[src/rtl/vinc_wb_queue.sv]
// rtl/vinc_wb_queue.sv - write-back queue feeding port c of the vector inc register file
module vinc_wb_queue #(
    parameter int WIDTH       = 32,
    parameter int NUMREGS     = 8,
    parameter int LOG2NUMREGS = 3,
    parameter int DEPTH       = 4,
    parameter int LOG2DEPTH   = 2
) (
    input  logic                   clk,
    input  logic                   resetn,
    input  logic                   in_valid,
    output logic                   in_ready,
    input  logic [LOG2NUMREGS-1:0] in_reg,
    input  logic [WIDTH-1:0]       in_data,
    input  logic                   wr_stall,
    output logic [LOG2NUMREGS-1:0] c_reg,
    output logic [WIDTH-1:0]       c_writedatain,
    output logic                   c_we,
    input  logic                   chk_en,
    input  logic [LOG2NUMREGS-1:0] chk_reg,
    output logic                   chk_hit,
    output logic [LOG2DEPTH:0]     count,
    output logic                   empty
);

    localparam logic [LOG2DEPTH:0] CNT_FULL = (LOG2DEPTH + 1)'(DEPTH);

    if (NUMREGS > (1 << LOG2NUMREGS) || DEPTH != (1 << LOG2DEPTH) || DEPTH < 2) begin : g_param_check
        $error("vinc_wb_queue: inconsistent parameters");
    end

    logic [LOG2NUMREGS-1:0] q_reg  [DEPTH];
    logic [WIDTH-1:0]       q_data [DEPTH];
    logic [LOG2DEPTH-1:0]   rd_ptr;
    logic [LOG2DEPTH-1:0]   wr_ptr;
    logic                   enq;
    logic                   deq;
    logic                   q_hit;

    assign in_ready = (count < CNT_FULL);
    // inc0 is hardwired to zero, so its writes complete the handshake but are never stored
    assign enq      = in_valid & in_ready & (in_reg != '0);
    assign deq      = (count != '0) & ~wr_stall;
    assign empty    = (count == '0) & ~c_we;

    always_ff @(posedge clk) begin
        if (enq) begin
            q_reg[wr_ptr]  <= in_reg;
            q_data[wr_ptr] <= in_data;
        end
    end

    always_ff @(posedge clk) begin
        if (!resetn) begin
            rd_ptr        <= '0;
            wr_ptr        <= '0;
            count         <= '0;
            c_we          <= 1'b0;
            c_reg         <= '0;
            c_writedatain <= '0;
        end else begin
            if (enq) begin
                wr_ptr <= wr_ptr + 1'b1;
            end
            if (deq) begin
                c_reg         <= q_reg[rd_ptr];
                c_writedatain <= q_data[rd_ptr];
                rd_ptr        <= rd_ptr + 1'b1;
            end
            c_we <= deq;
            case ({enq, deq})
                2'b10:   count <= count + 1'b1;
                2'b01:   count <= count - 1'b1;
                default: count <= count;
            endcase
        end
    end

    // An entry is live when its distance from rd_ptr (modulo DEPTH) is below count
    always_comb begin
        logic [LOG2DEPTH-1:0] offset;
        offset = '0;
        q_hit  = 1'b0;
        for (int i = 0; i < DEPTH; i++) begin
            offset = LOG2DEPTH'(i) - rd_ptr;
            if (({1'b0, offset} < count) && (q_reg[i] == chk_reg)) begin
                q_hit = 1'b1;
            end
        end
    end

    assign chk_hit = chk_en & (chk_reg != '0) & ((c_we & (c_reg == chk_reg)) | q_hit);

endmodule

[config.mk]
export PLATFORM = ihp-sg13g2
export DESIGN_NAME = vinc_wb_queue
export DESIGN_NICKNAME = d
export VERILOG_FILES = /design/src/rtl/vinc_wb_queue.sv
export SDC_FILE = /design/constraint.sdc
export NUM_CORES = 1
export LEC_CHECK = 0
export BUFFER_PORTS_ARGS = -buffer_cell sg13g2_buf_1
export CAP_MARGIN = 10
export CORE_ASPECT_RATIO = 0.5
export CORE_UTILIZATION = 50
export DETAILED_ROUTE_END_ITERATION = 16
export PLACE_DENSITY_LB_ADDON = 0.1
export SLEW_MARGIN = 20
export SYNTH_ARGS = -nofsm -noshare
export SYNTH_HDL_FRONTEND = slang
export SYNTH_SLANG_ARGS = --single-unit
[constraint.sdc]
create_clock -name clk -period 1.3 [get_ports clk]
set_clock_uncertainty 0.15 [all_clocks]
set_input_delay 0.26 -clock clk [delete_from_list [all_inputs] [get_ports clk]]
set_output_delay 0.26 -clock clk [all_outputs]
set_load 0.02 [all_outputs]
==> results of run 1 <==
power by group:
part	switching, W	internal (W)	total [W]
Sequential	0.000570	0.00969	0.0103
Clock	0.00181	0.00367	0.00548
Combinational	0.00169	0.00281	0.00450
Total	0.00407	0.0162	0.0202
repair_timing:
action	in CTS	in global routing
endpoints found under the setup margin	40	185
hold buffers	33	0
pin swaps	7	26
resized for setup	21	104
hold endpoints to repair	127	0
setup buffers	3	24
critical path, stage by stage, from the launching register on:
cell	delay, ns
dfrbpq_1	0.19
xnor2_1	0.10
nand3_1	0.12
buf_4	0.11
nand2_2	0.03
nand4_1	0.13
a21oi_2	0.11
buf_8	0.09
logic make-up (layout without fill, tap and decap cells):
| logic type | count (synthesis) | after routing |
|---|---|---|
| muxes | 175 | 175 |
| and+or+nand+nor | 78 | 78 |
| AOI/OAI and AO/OA | 82 | 82 |
| other | 1 | 183 |
| buffers and inverters | 54 | 314 |
| xor gates and xnor gates | 21 | 21 |
| DFF | 183 | 183 |
cell type report:
class / count / area share (%)
multi-input combinational: 356 / 27.1
clock buffer: 49 / 7.09
tie: 183 / 6.26
clock inverter: 9 / 0.231
timing repair buffer: 250 / 16.8
inverter: 6 / 0.162
sequential: 183 / 42.3
metal layers:
| layer | vias to the layer above | part of all wire (%) | track usage (%) |
|---|---|---|---|
| Metal1 | 3028 | - | - |
| Metal2 | 2519 | 56 | 18.8 |
| Metal3 | 34 | 43 | 12.9 |
| Metal4 | 0 | 0.52 | 0 |
| Metal5 | - | 0 | 0 |
stage by stage:
stage	cells	setup TNS (ns)
2_1_floorplan	776	-0.0316
3_3_place_gp	919	-17.15
3_5_place_dp	919	-18.40
4_1_cts	1013	-6.97
5_1_grt	1036	-31.21
6_report	1036	-15.79
final timing paths:
check,endpoint,slack (ns),depth (start not counted)
setup / recovery,chk_hit,-0.36,7
hold / removal,q_reg[3][1],0.07,3
setup reg to reg,q_data[0][5],-0.15,9
hold reg to reg,c_writedatain[2],0.15,2
placed cells by master (no fill, tap or decap), drive strengths merged:
master / instances
buf: 266
tiehi: 183
dfrbpq: 183
mux2: 140
o21ai: 41
a21oi: 40
nand2: 39
mux4: 35
dlygate4sd3: 33
xnor2: 19
inv: 15
nor2: 10
nand3: 8
nor3: 7
nand2b: 5
nand4: 4
and2: 2
xor2: 2
nor2b: 2
a221oi: 1
and3: 1
==> results, run 1 <==
- The number of max-fanout violations in the final report came to 1.
- Compared with the post-synthesis result, the final layout area differs by 36.5%.
- The compound-gate portion of the synthesized area is 4.82%.
- The count of buffers from port buffering is 84.
- The number of max-slew violations in the final report is 0.
- The primary flip-flop cell chosen by synthesis mapping is dfrbpq_1.
- The top cell type's share of synthesized area is 57.7%.
- The routed via count divided by cell count is 5.39.
- The average detailed-routed wire length per instance is 26.5 um.
- The reg-to-reg startpoint is count[2].
- The routed length on Metal2 is 15500 um.
- The final critical path takes up 128% of the cycle.
- The floorplan step set the die height to 160 um.
- The latest clock arrival within the worst-skew pair is 0.37 ns.
- The count of final hold-check violations was 0.
- Before CTS, the worst setup slack after placement is -0.219 ns.
- The run finished, with violations left.
- Setup repair after global routing could not meet its margin everywhere.
- The upper clock frequency limit is 0.601 GHz.
- For this run, the number of Yosys warnings is 1.
- The worst hold path startpoint is in_reg[1].
- The die area is 45400 sq um.
- The max-capacitance violation count is 0.
- The worst min-delay path class is primary input to register.
- The violation count after the first detailed-routing iteration is 189.
- The portion of the post-synthesis area used by sequential elements is 57.7%.
- The area of the mapped netlist is 15500 sq um.
- The area of all placed cells without fillers is 21200 sq um.
- The number of buffers created by CTS is 49.
- After layout, the worst setup slack is -0.363 ns.
- Data on the critical path is required at its endpoint by 0.89 ns.
- Entering global routing, the biggest net connects 17 pins.
- After detailed routing, the total wire length is 27500 um.
- The count of final setup violators is 180.
- The first global-routing pass estimated 41800 um of wire.
- In the post-synthesis netlist, the biggest area contributors are dfrbpq_1 58%, mux2_1 15%, mux4_1 8.6%, buf_16 3.8%, o21ai_1 2.4%.
- In this run the worst setup path begins at q_reg[2][1].
- The synthesized netlist contains 29 unique library cells.
- The transition time at the pin with the least slew margin is 0.248 ns.
- The repair_antennas step left the layout with diodes totalling 0.
- In the global route stage, overall resource usage came out at 7.78%.
- In the routed design, unresolved DRC markers number 0.
- The initial antenna violation count came to 0.
- The overflow left after global routing is 0.
- The final critical-path required period is 1.66 ns.
- The maximum fanout along the worst path is 3.
- The worst setup path is launched from a register.
- The most frequent cell after synthesis is dfrbpq_1.
- The number of storage elements in the synthesis netlist is 183.
- The number of tap cells added at floorplan is 0.
- The critical setup path kind is register to output pin.
- The maximum vdd drop is 7.40 mV.
- The multiplexer fraction of the synthesized cell area is 25.0%.
- For this run, the share of the core covered by cells in the final layout is 70.6%.
- By count the netlist is led by 183 x dfrbpq_1, 130 x mux2_1, 41 x o21ai_1.
- The floorplan has 32 rows.
- After detailed placement, the total cell area comes to 17900 sq um.
- The clock drives 183 sinks.
- The total iterations of the first detailed-routing run is 4.
- The checks that failed: max-fanout violations, negative setup slack.
- The fill cell instance count of the final layout is 1249.
- The post-synthesis share of cell area spent on and, or, nand and nor gates is 4.27%.
- The dominant combinational cell family by area after synthesis is multiplexers.
- The clock tree synthesis step divided the H-tree into 5 levels.
- The max-slew headroom at the worst pin is 90.1%.
- Dividing total power by cell area gives a power density of 954 nW/um^2.
- The length of routed Metal3 wiring is 11900 um.
- The footprint of the multi-input gates is 5760 sq um.
- The register with the most flip-flops in the layout has 128 of them.
- The area used by sequential logic in the layout is 8980 sq um.
- The endpoint class of the critical path is an output pin.
- Synthesis produced a netlist whose cell count is 594.
- The starting utilization of the core area is 51.7%.
- The clock passes through at most 3 buffers.
- The number of global-route vias before repair is 6173.
- A synthesized cell averages 26.2 sq um.
- Of all cell types, the one taking the most synthesized area is dfrbpq_1.
- The area share of xor/xnor cells in the synthesized design is 1.96%.
- TritonCTS built the clock tree.
- Of the cells placed in the final design, the portion with a size suffix greater than 1 is 18.9%.
- The total length of routed Metal4 wires is 142 um.
- Routability-driven placement finished with a final weighted congestion of 0.462.
- The tightest hold margin is 0.0749 ns.
- For this design the top-level I/O count stands at 85.
- The HPWL after detailed placement is 19900 um.
- The floorplan step defined a core boundary enclosing 30100 sq um.
- The width of the die is 284 um.
- The detail route stage leaves a number of antenna-violating nets equal to 0.
- At the end of the flow, the number of nets in the layout was 1072.
- Clock-pin slew was measured on the worst setup and hold paths at 0.03 ns.
- The static leakage is 752 nW.
- The clock tree root buffer cell is buf_8.
- The total power after layout is 0.0202 W.
- The number of vias after detailed routing is 5581.
- The arrival time reported for the critical path endpoint is 1.25 ns.
No activity file was read; power rests on OpenSTA's default activity.
==> run 2, diff against run 1 <==
Settings changed: ABC_AREA set to 1.
==> results, run 2 <==
- The run finished, with violations left.
- The checks that failed: max-fanout violations, negative setup slack.
- The number of instances in the synthesized netlist is 917.
- Setup violations remaining at the end of the flow were counted as 71.
- For this configuration, the core starts out at a cell density of 52.2%.
- Of the synthesized area, sequential elements account for 56.5%.
- The row count is 32.
- Clock latency on the worst-skew pair, taken at its later pin, is 0.38 ns.
- The total iterations of the first detailed-routing run is 5.
- Measured along the y axis, the die boundary spans 161 um.
- The core region area is 30400 sq um.
- By area the synthesized netlist is led by dfrbpq_1 56%, o21ai_1 11%, nand2_1 7.3%, a21oi_1 4.3%, mux2_1 3.9%.
- The number of max-fanout violations in the final report is 1.
- Traced cell by cell, the critical path runs through nand2_1 > nor2_1 > nor2_2 > nand2_2 > nand2_1 > nor2b_2 > a21oi_2 > buf_8.
- The average instance in the mapped netlist occupies 17.3 sq um.
- The area added between synthesis and finish is 35.7%.
- The number of routed nets with antenna violations is 0.
- The family with the most delay on the worst path is simple AND/OR/NAND/NOR gates.
- The number of buffers and inverters on the critical path is 1.
- The transition time at the pin with the least slew margin is 0.218 ns.
- Summing all multi-input logic gate instances after layout gives 5500 sq um.
- The overflow left after global routing is 0.
- The number of tap cells added at floorplan is 0.
- The first global-routing pass estimated 47800 um of wire.
- The most frequent cell after synthesis is o21ai_1.
- The number of max-slew violations in the final report is 0.
- The endpoint class of the critical path is an output pin.
- Summing over every cut layer, the via total after detailed routing is 7178.
- The number of antenna diodes in the final layout is 0.
- The number of different library cells used by synthesis comes to 27.
- The width of the die is 287 um.
- The maximum vdd drop is 23.7 mV.
- The finished cells cover 21500 sq um.
- Across all setup checks in the final design, the least slack found is -0.338 ns.
- The area used by sequential logic in the layout is 8970 sq um.
- The critical setup path kind is register to output pin.
- The die area is 46200 sq um.
- The area of the mapped netlist is 15900 sq um.
- The number of buffers created by CTS is 49.
- The final RePlAce weighted congestion is 0.483.
- STA puts the critical path data required time at 0.89 ns.
- The count of unresolved DRC violations after routing is 0.
- The final critical-path required period is 1.64 ns.
- Summed over all cells, the static leakage comes to 733 nW.
- For this block, the initial DRC count from the detailed router was 393.
- The maximum number of pins on one net before global-route repair is 17.
- The fill cell instance count of the final layout is 1384.
- At the worst endpoint, the arrival time is 1.23 ns.
- The initial antenna violation count is 0.
- The number of global-route vias before repair was 7263.
- The maximum single-stage delay on the critical path is 0.22 ns.
- The maximum fanout along the worst path is 6.
- Of the available clock period, the critical path in the final layout requires 126%.
- TritonCTS built the clock tree.
- The primary flip-flop cell chosen by synthesis mapping is dfrbpq_1.
- The post-placement worst setup slack is -0.110 ns.
- Sorting the synthesized cells by how often they occur yields 185 x o21ai_1, 183 x dfrbpq_1, 160 x nand2_1.
- Static timing analysis puts the maximum clock frequency at 0.611 GHz.
- The top cell type's share of synthesized area is 56.5%.
- The final non-filler cell total is 1359.
- The routed via count divided by cell count is 5.28.
- The HPWL after detailed placement is 22100 um.
- The biggest area contributor in the post-synthesis netlist is dfrbpq_1.
- The ratio of cells with drive above 1 in the final layout is 14.4%.
- The clock passes through at most 3 buffers.
- The top cell types in the final layout, fill and taps aside, are 185 x o21ai_1, 183 x tiehi, 178 x dfrbpq_1.
- The max-capacitance violation count is 0.
- STA classifies the critical path startpoint as a register.
- The max-slew headroom at the worst pin is 91.3%.
- In the global route stage, overall resource usage came out at 8.67%.
- CTS saw 183 sinks.
- After clock tree synthesis, the clock-pin slew on the worst setup and hold paths is 0.03 ns.
- In this run the cell area measured after placement is 18500 sq um.
- The flip-flop count of the largest register after layout is 128.
- In this design, the critical path's most frequently occurring cell is nand2_1.
- The commonest non-fill, non-tap cell in the layout is o21ai_1.
- Including well taps, the total number of placed cells is 1245.
- Dividing total power by cell area gives a power density of 1090 nW/um^2.
- For this run, the post-layout net count is 1395.
- After synthesis the netlist holds a flip-flop and latch count of 183.
- The number of ports placed on the die boundary is 85.
- For this run, the number of Yosys warnings is 1.
- Across all hold checks on the routed design, the worst slack comes to 0.0238 ns.
- The count of final hold-check violations is 0.
- The clock tree root buffer cell is buf_8.
- The sum of routed wire length over all layers is 30600 um.
- The H-tree was split into 5 levels.
- For this design, the slowest cell found on the critical path is dfrbpq_2.
- The count of buffers from port buffering is 84.
- The average detailed-routed wire length per instance is 22.5 um.
- The worst min-delay path class is primary input to register.
- Setup repair after global routing could not meet its margin everywhere.
## run 2: cell types whose count changed after synthesis, sizes merged, moves of 34 or more
cell	before	now
a21oi	40	76
inv	6	84
a22oi	0	34
o21ai	41	185
nand2	39	163
mux4	35	0
mux2	140	34
## run 2: final timing paths
check | startpoint | end | slack [ns] | depth (start not counted)
worst max register to register | count[1] | count[0] | -0.09 | 11
worst min register to register | q_data[3][9] | q_data[3][9] | 0.13 | 2
worst min-delay path | in_data[20] | q_data[0][20] | 0.02 | 3
worst max-delay path | count[1] | chk_hit | -0.34 | 8
## run 2: stage by stage
stage / util, % / power [W] / setup TNS, ns
3_5_place_dp: 60.7 / 0.0170 / -4.17
4_1_cts: 68.1 / 0.0228 / -0.582
3_3_place_gp: 60.7 / 0.0168 / -1.79
2_1_floorplan: - / 0.0152 / 0
6_report: 70.8 / 0.0234 / -1.92
5_1_grt: 70.8 / 0.0246 / -12.42
## run 2: worst reg2reg max path, delay by kind of cell, from the launching register on
kind / cells / stage delay (ns)
buffers and inverters: 5 / 0.46
AND/OR/NAND/NOR: 4 / 0.31
flip-flops: 1 / 0.21
XOR/XNOR: 1 / 0.10
AO/OA/AOI/OAI: 1 / 0.06
## run 2: metal layers
metal	global-route usage, %	wire length [um]	vias up
Metal5	0	0	-
Metal4	0.0373	853	0
Metal3	13.3	12600	131
Metal2	22.2	17100	3160
Metal1	-	-	3887
## run 2: what timing repair did
| item | in CTS | in global routing |
|---|---|---|
| endpoints found under the hold margin | 111 | 0 |
| resized for setup | 31 | 85 |
| setup buffers | 13 | 16 |
| hold buffers | 31 | 0 |
| endpoints found under the setup margin | 14 | 93 |
| pin swaps | 11 | 23 |
## run 2: final cells by class
class / count / share of cell area [%]
clock buffers: 49 / 6.98
clock inverters: 9 / 0.227
inverters: 84 / 2.21
multi-input cells: 581 / 25.6
flip-flops and latches: 183 / 41.7
tie cells: 183 / 6.17
repair buffers: 270 / 17.2
## run 2: cell families (layout without fill, tap and decap cells)
family                    count (synthesis)  in the layout  synth area share, %
buffers and inverters                   152            412                 9.25
and+or+nand+nor                         237            237                 11.7
DFF                                     183            183                 56.5
AOI/OAI and AO/OA                       295            295                 17.3
xor gates and xnor gates                 15             15                 1.37
other                                     1            183               0.0457
muxes                                    34             34                 3.89
## run 2: report_power, final
group          internal [W]  switching [W]
clock network       0.00367        0.00184
logic               0.00312        0.00298
registers            0.0109       0.000870
==> run 3, diff against run 2 <==
Settings changed: CELL_PAD_IN_SITES_DETAIL_PLACEMENT set to 1, CELL_PAD_IN_SITES_GLOBAL_PLACEMENT set to 2, CORE_UTILIZATION 50 to 32.
==> results, run 3 (synthesis results as in run 2) <==
- The starting utilization of the core area is 32.6%.
- For this run, the detailed router's first-pass iteration total came to 4.
- The register-to-register setup slack is -0.03 ns.
- The cell with the largest stage delay on the worst path is dfrbpq_2.
- In this run the cell area measured after placement is 18400 sq um.
- The max-slew headroom at the worst pin is 93.0%.
- The final critical-path share of the clock period is 117%.
- The flow inserted 0 tap cells.
- Along the worst path, the maximum fanout reaches 6.
- The max-capacitance violation count is 0.
- The global routing Metal2 resource utilization is 15.7%.
- The violation count after the first detailed-routing iteration is 181.
- The number of nets in the layout is 1381.
- The detail route stage leaves a number of antenna-violating nets equal to 0.
- Measured along the x axis, the die boundary spans 350 um.
- The final layout contains routed wiring with a total length of 32200 um.
- The endpoint class of the critical path is an output pin.
- The count of final setup violators is 3.
- The commonest non-fill, non-tap cell in the layout is o21ai_1.
- Summing internal, switching and leakage power gives 0.0251 W.
- The type of element launching the critical path is a register.
- The root buffer cell chosen for the clock tree is buf_16.
- The final RePlAce weighted congestion is 0.460.
- The analysis attributes to cell leakage a power of 1720 nW.
- The number of global-route vias before repair is 7523.
- In this run the number of H-tree levels came out at 5.
- The number of buffer and inverter instances along the worst setup path is 2.
- The number of max-fanout violations in the final report is 1.
- The final reports fail on max-fanout violations, negative setup slack.
- The tightest hold path in the finished design has a slack of 0.0519 ns.
- The wire length of the first global-routing pass is 50200 um.
- The cell seen most often among critical-path stages is nor2_2.
- TritonCTS built the clock tree.
- Setup repair after global routing could not meet its margin everywhere.
- The ratio of cells with drive above 1 in the final layout is 14.9%.
- In the layout the commonest cells are 185 x o21ai_1, 183 x tiehi, 178 x dfrbpq_1.
- The critical setup path kind is register to output pin.
- Clock tree synthesis inserted a total of 49 buffers.
- The post-layout utilization of the core is 45.2%.
- The flow ran to the end, but the final reports show violations.
- Clock tree synthesis found a total of 183 sinks.
- The number of max-slew violations in the final report is 0.
- In the global route stage, Metal3 resource usage came out at 10.2%.
- The floorplan step defined a die boundary enclosing 67300 sq um.
- Clock-pin slew was measured on the worst setup and hold paths at 0.02 ns.
- After floorplanning, the core was divided into 41 placement rows.
- The core region area is 48700 sq um.
- Derived from the worst setup path, the maximum achievable clock frequency is 0.660 GHz.
- The maximum vdd drop is 16.2 mV.
- The initial antenna violation count is 0.
- After legalization and detailed placement, the total HPWL measured 24800 um.
- The arrival time reported for the critical path endpoint is 1.10 ns.
- Summing over every cut layer, the via total after detailed routing is 6876.
- The final critical-path required period is 1.51 ns.
- The worst min-delay path class is primary input to register.
- The post-placement worst setup slack is -0.161 ns.
- After layout, the worst setup slack is -0.215 ns.
- In the routed design, unresolved DRC markers number 0.
- After detailed routing, the average wire length per cell comes to 23.9 um.
- Global routing finished with a remaining overflow of 0.
- The signal on the critical path passes through buf_2 > o21ai_1 > nand2_1 > nor2_2 > nor2_2 > nor2_2 > a21oi_2 > buf_8.
- The area added between synthesis and finish is 38.9%.
- After detailed routing, the number of vias per cell comes to 5.11.
- Broken down by cell family, the worst path's largest delay share belongs to simple AND/OR/NAND/NOR gates.
- The global-route Metal4 utilization is 0%.
- Data on the critical path is required at its endpoint by 0.89 ns.
- Measured along the y axis, the die boundary spans 192 um.
- The register with the most flip-flops in the layout has 128 of them.
- Summing all non-filler instances in the final layout gives an area of 22000 sq um.
- The count of final hold-check violations came to 0.
- Entering global routing, the biggest net connects 17 pins.
- The count of buffers from port buffering is 84.
- The number of ports placed on the die boundary is 85.
- The transition time at the pin with the least slew margin is 0.175 ns.
- After global routing, the most crowded layer is Metal2.
- The number of antenna diodes in the final layout is 0.
- No sink is reached through more buffers than the 3 on the longest clock path.
- Power spread over the standard cell area amounts to 1140 nW/um^2.
- Across every metal layer, demand over resource in global routing totals 6.33%.
- The largest single stage delay on the critical path is 0.20 ns.
- The clock reaches the later pin of the worst-skew pair after 0.29 ns.
- The fill cell instance count of the final layout is 3258.
## run 3: cell types whose count changed in the layout (fill, tap and decap cells not counted), sizes merged
| cell | change |
|---|---|
| buf | +17 |
| dlygate4sd3 | -31 |
## run 3: layout make-up
| cell class | count | area, sq um | area share, % |
|---|---|---|---|
| Sequential cell | 183 | 8970 | 40.7 |
| Multi-Input combinational cell | 581 | 5540 | 25.1 |
| Timing Repair Buffer | 256 | 3460 | 15.7 |
| Clock buffer | 49 | 2220 | 10.1 |
| Tie cell | 183 | 1330 | 6.02 |
| Inverter | 84 | 474 | 2.15 |
| Clock inverter | 9 | 49.0 | 0.222 |
## run 3: metrics by stage
step / cells / setup TNS, ns
floorplan: 1099 / 0
global placement: 1264 / -2.83
CTS: 1328 / -0.443
finish: 1345 / -0.246
global route: 1345 / -4.56
detailed placement: 1264 / -4.18
## run 3: worst paths after layout
path / from / endpoint / depth (start not counted)
hold reg to reg: q_data[2][14] / q_data[2][14] / 2
setup / recovery: count[1] / chk_hit / 8
hold / removal: in_data[4] / q_data[0][4] / 3
setup reg to reg: rd_ptr[0] / c_writedatain[21] / 6
## run 3: repair_timing
item	4_1_cts	5_1_grt
pin swaps	5	17
setup buffers	6	19
resized for setup	25	108
hold buffers	0	0
endpoints found under the hold margin	0	0
setup endpoints to repair	9	135
## run 3: layer usage
layer   vias to the layer above  routed length, um
Metal3                       25              13800
Metal5                        -                  0
Metal1                     3867                  -
Metal2                     2984              18300
Metal4                        0                103
## run 3: report_power, final
| part | internal (W) | total [W] | switching (W) |
|---|---|---|---|
| logic | 0.00278 | 0.00567 | 0.00290 |
| registers | 0.0110 | 0.0118 | 0.000872 |
| clock network | 0.00548 | 0.00760 | 0.00212 |
| total | 0.0192 | 0.0251 | 0.00589 |
## run 3: tightest hold or removal path, delay by kind of cell
kind	cells	cell delay, ns
buffers and inverters	2	0.13
AOI/OAI and AO/OA	1	0.07
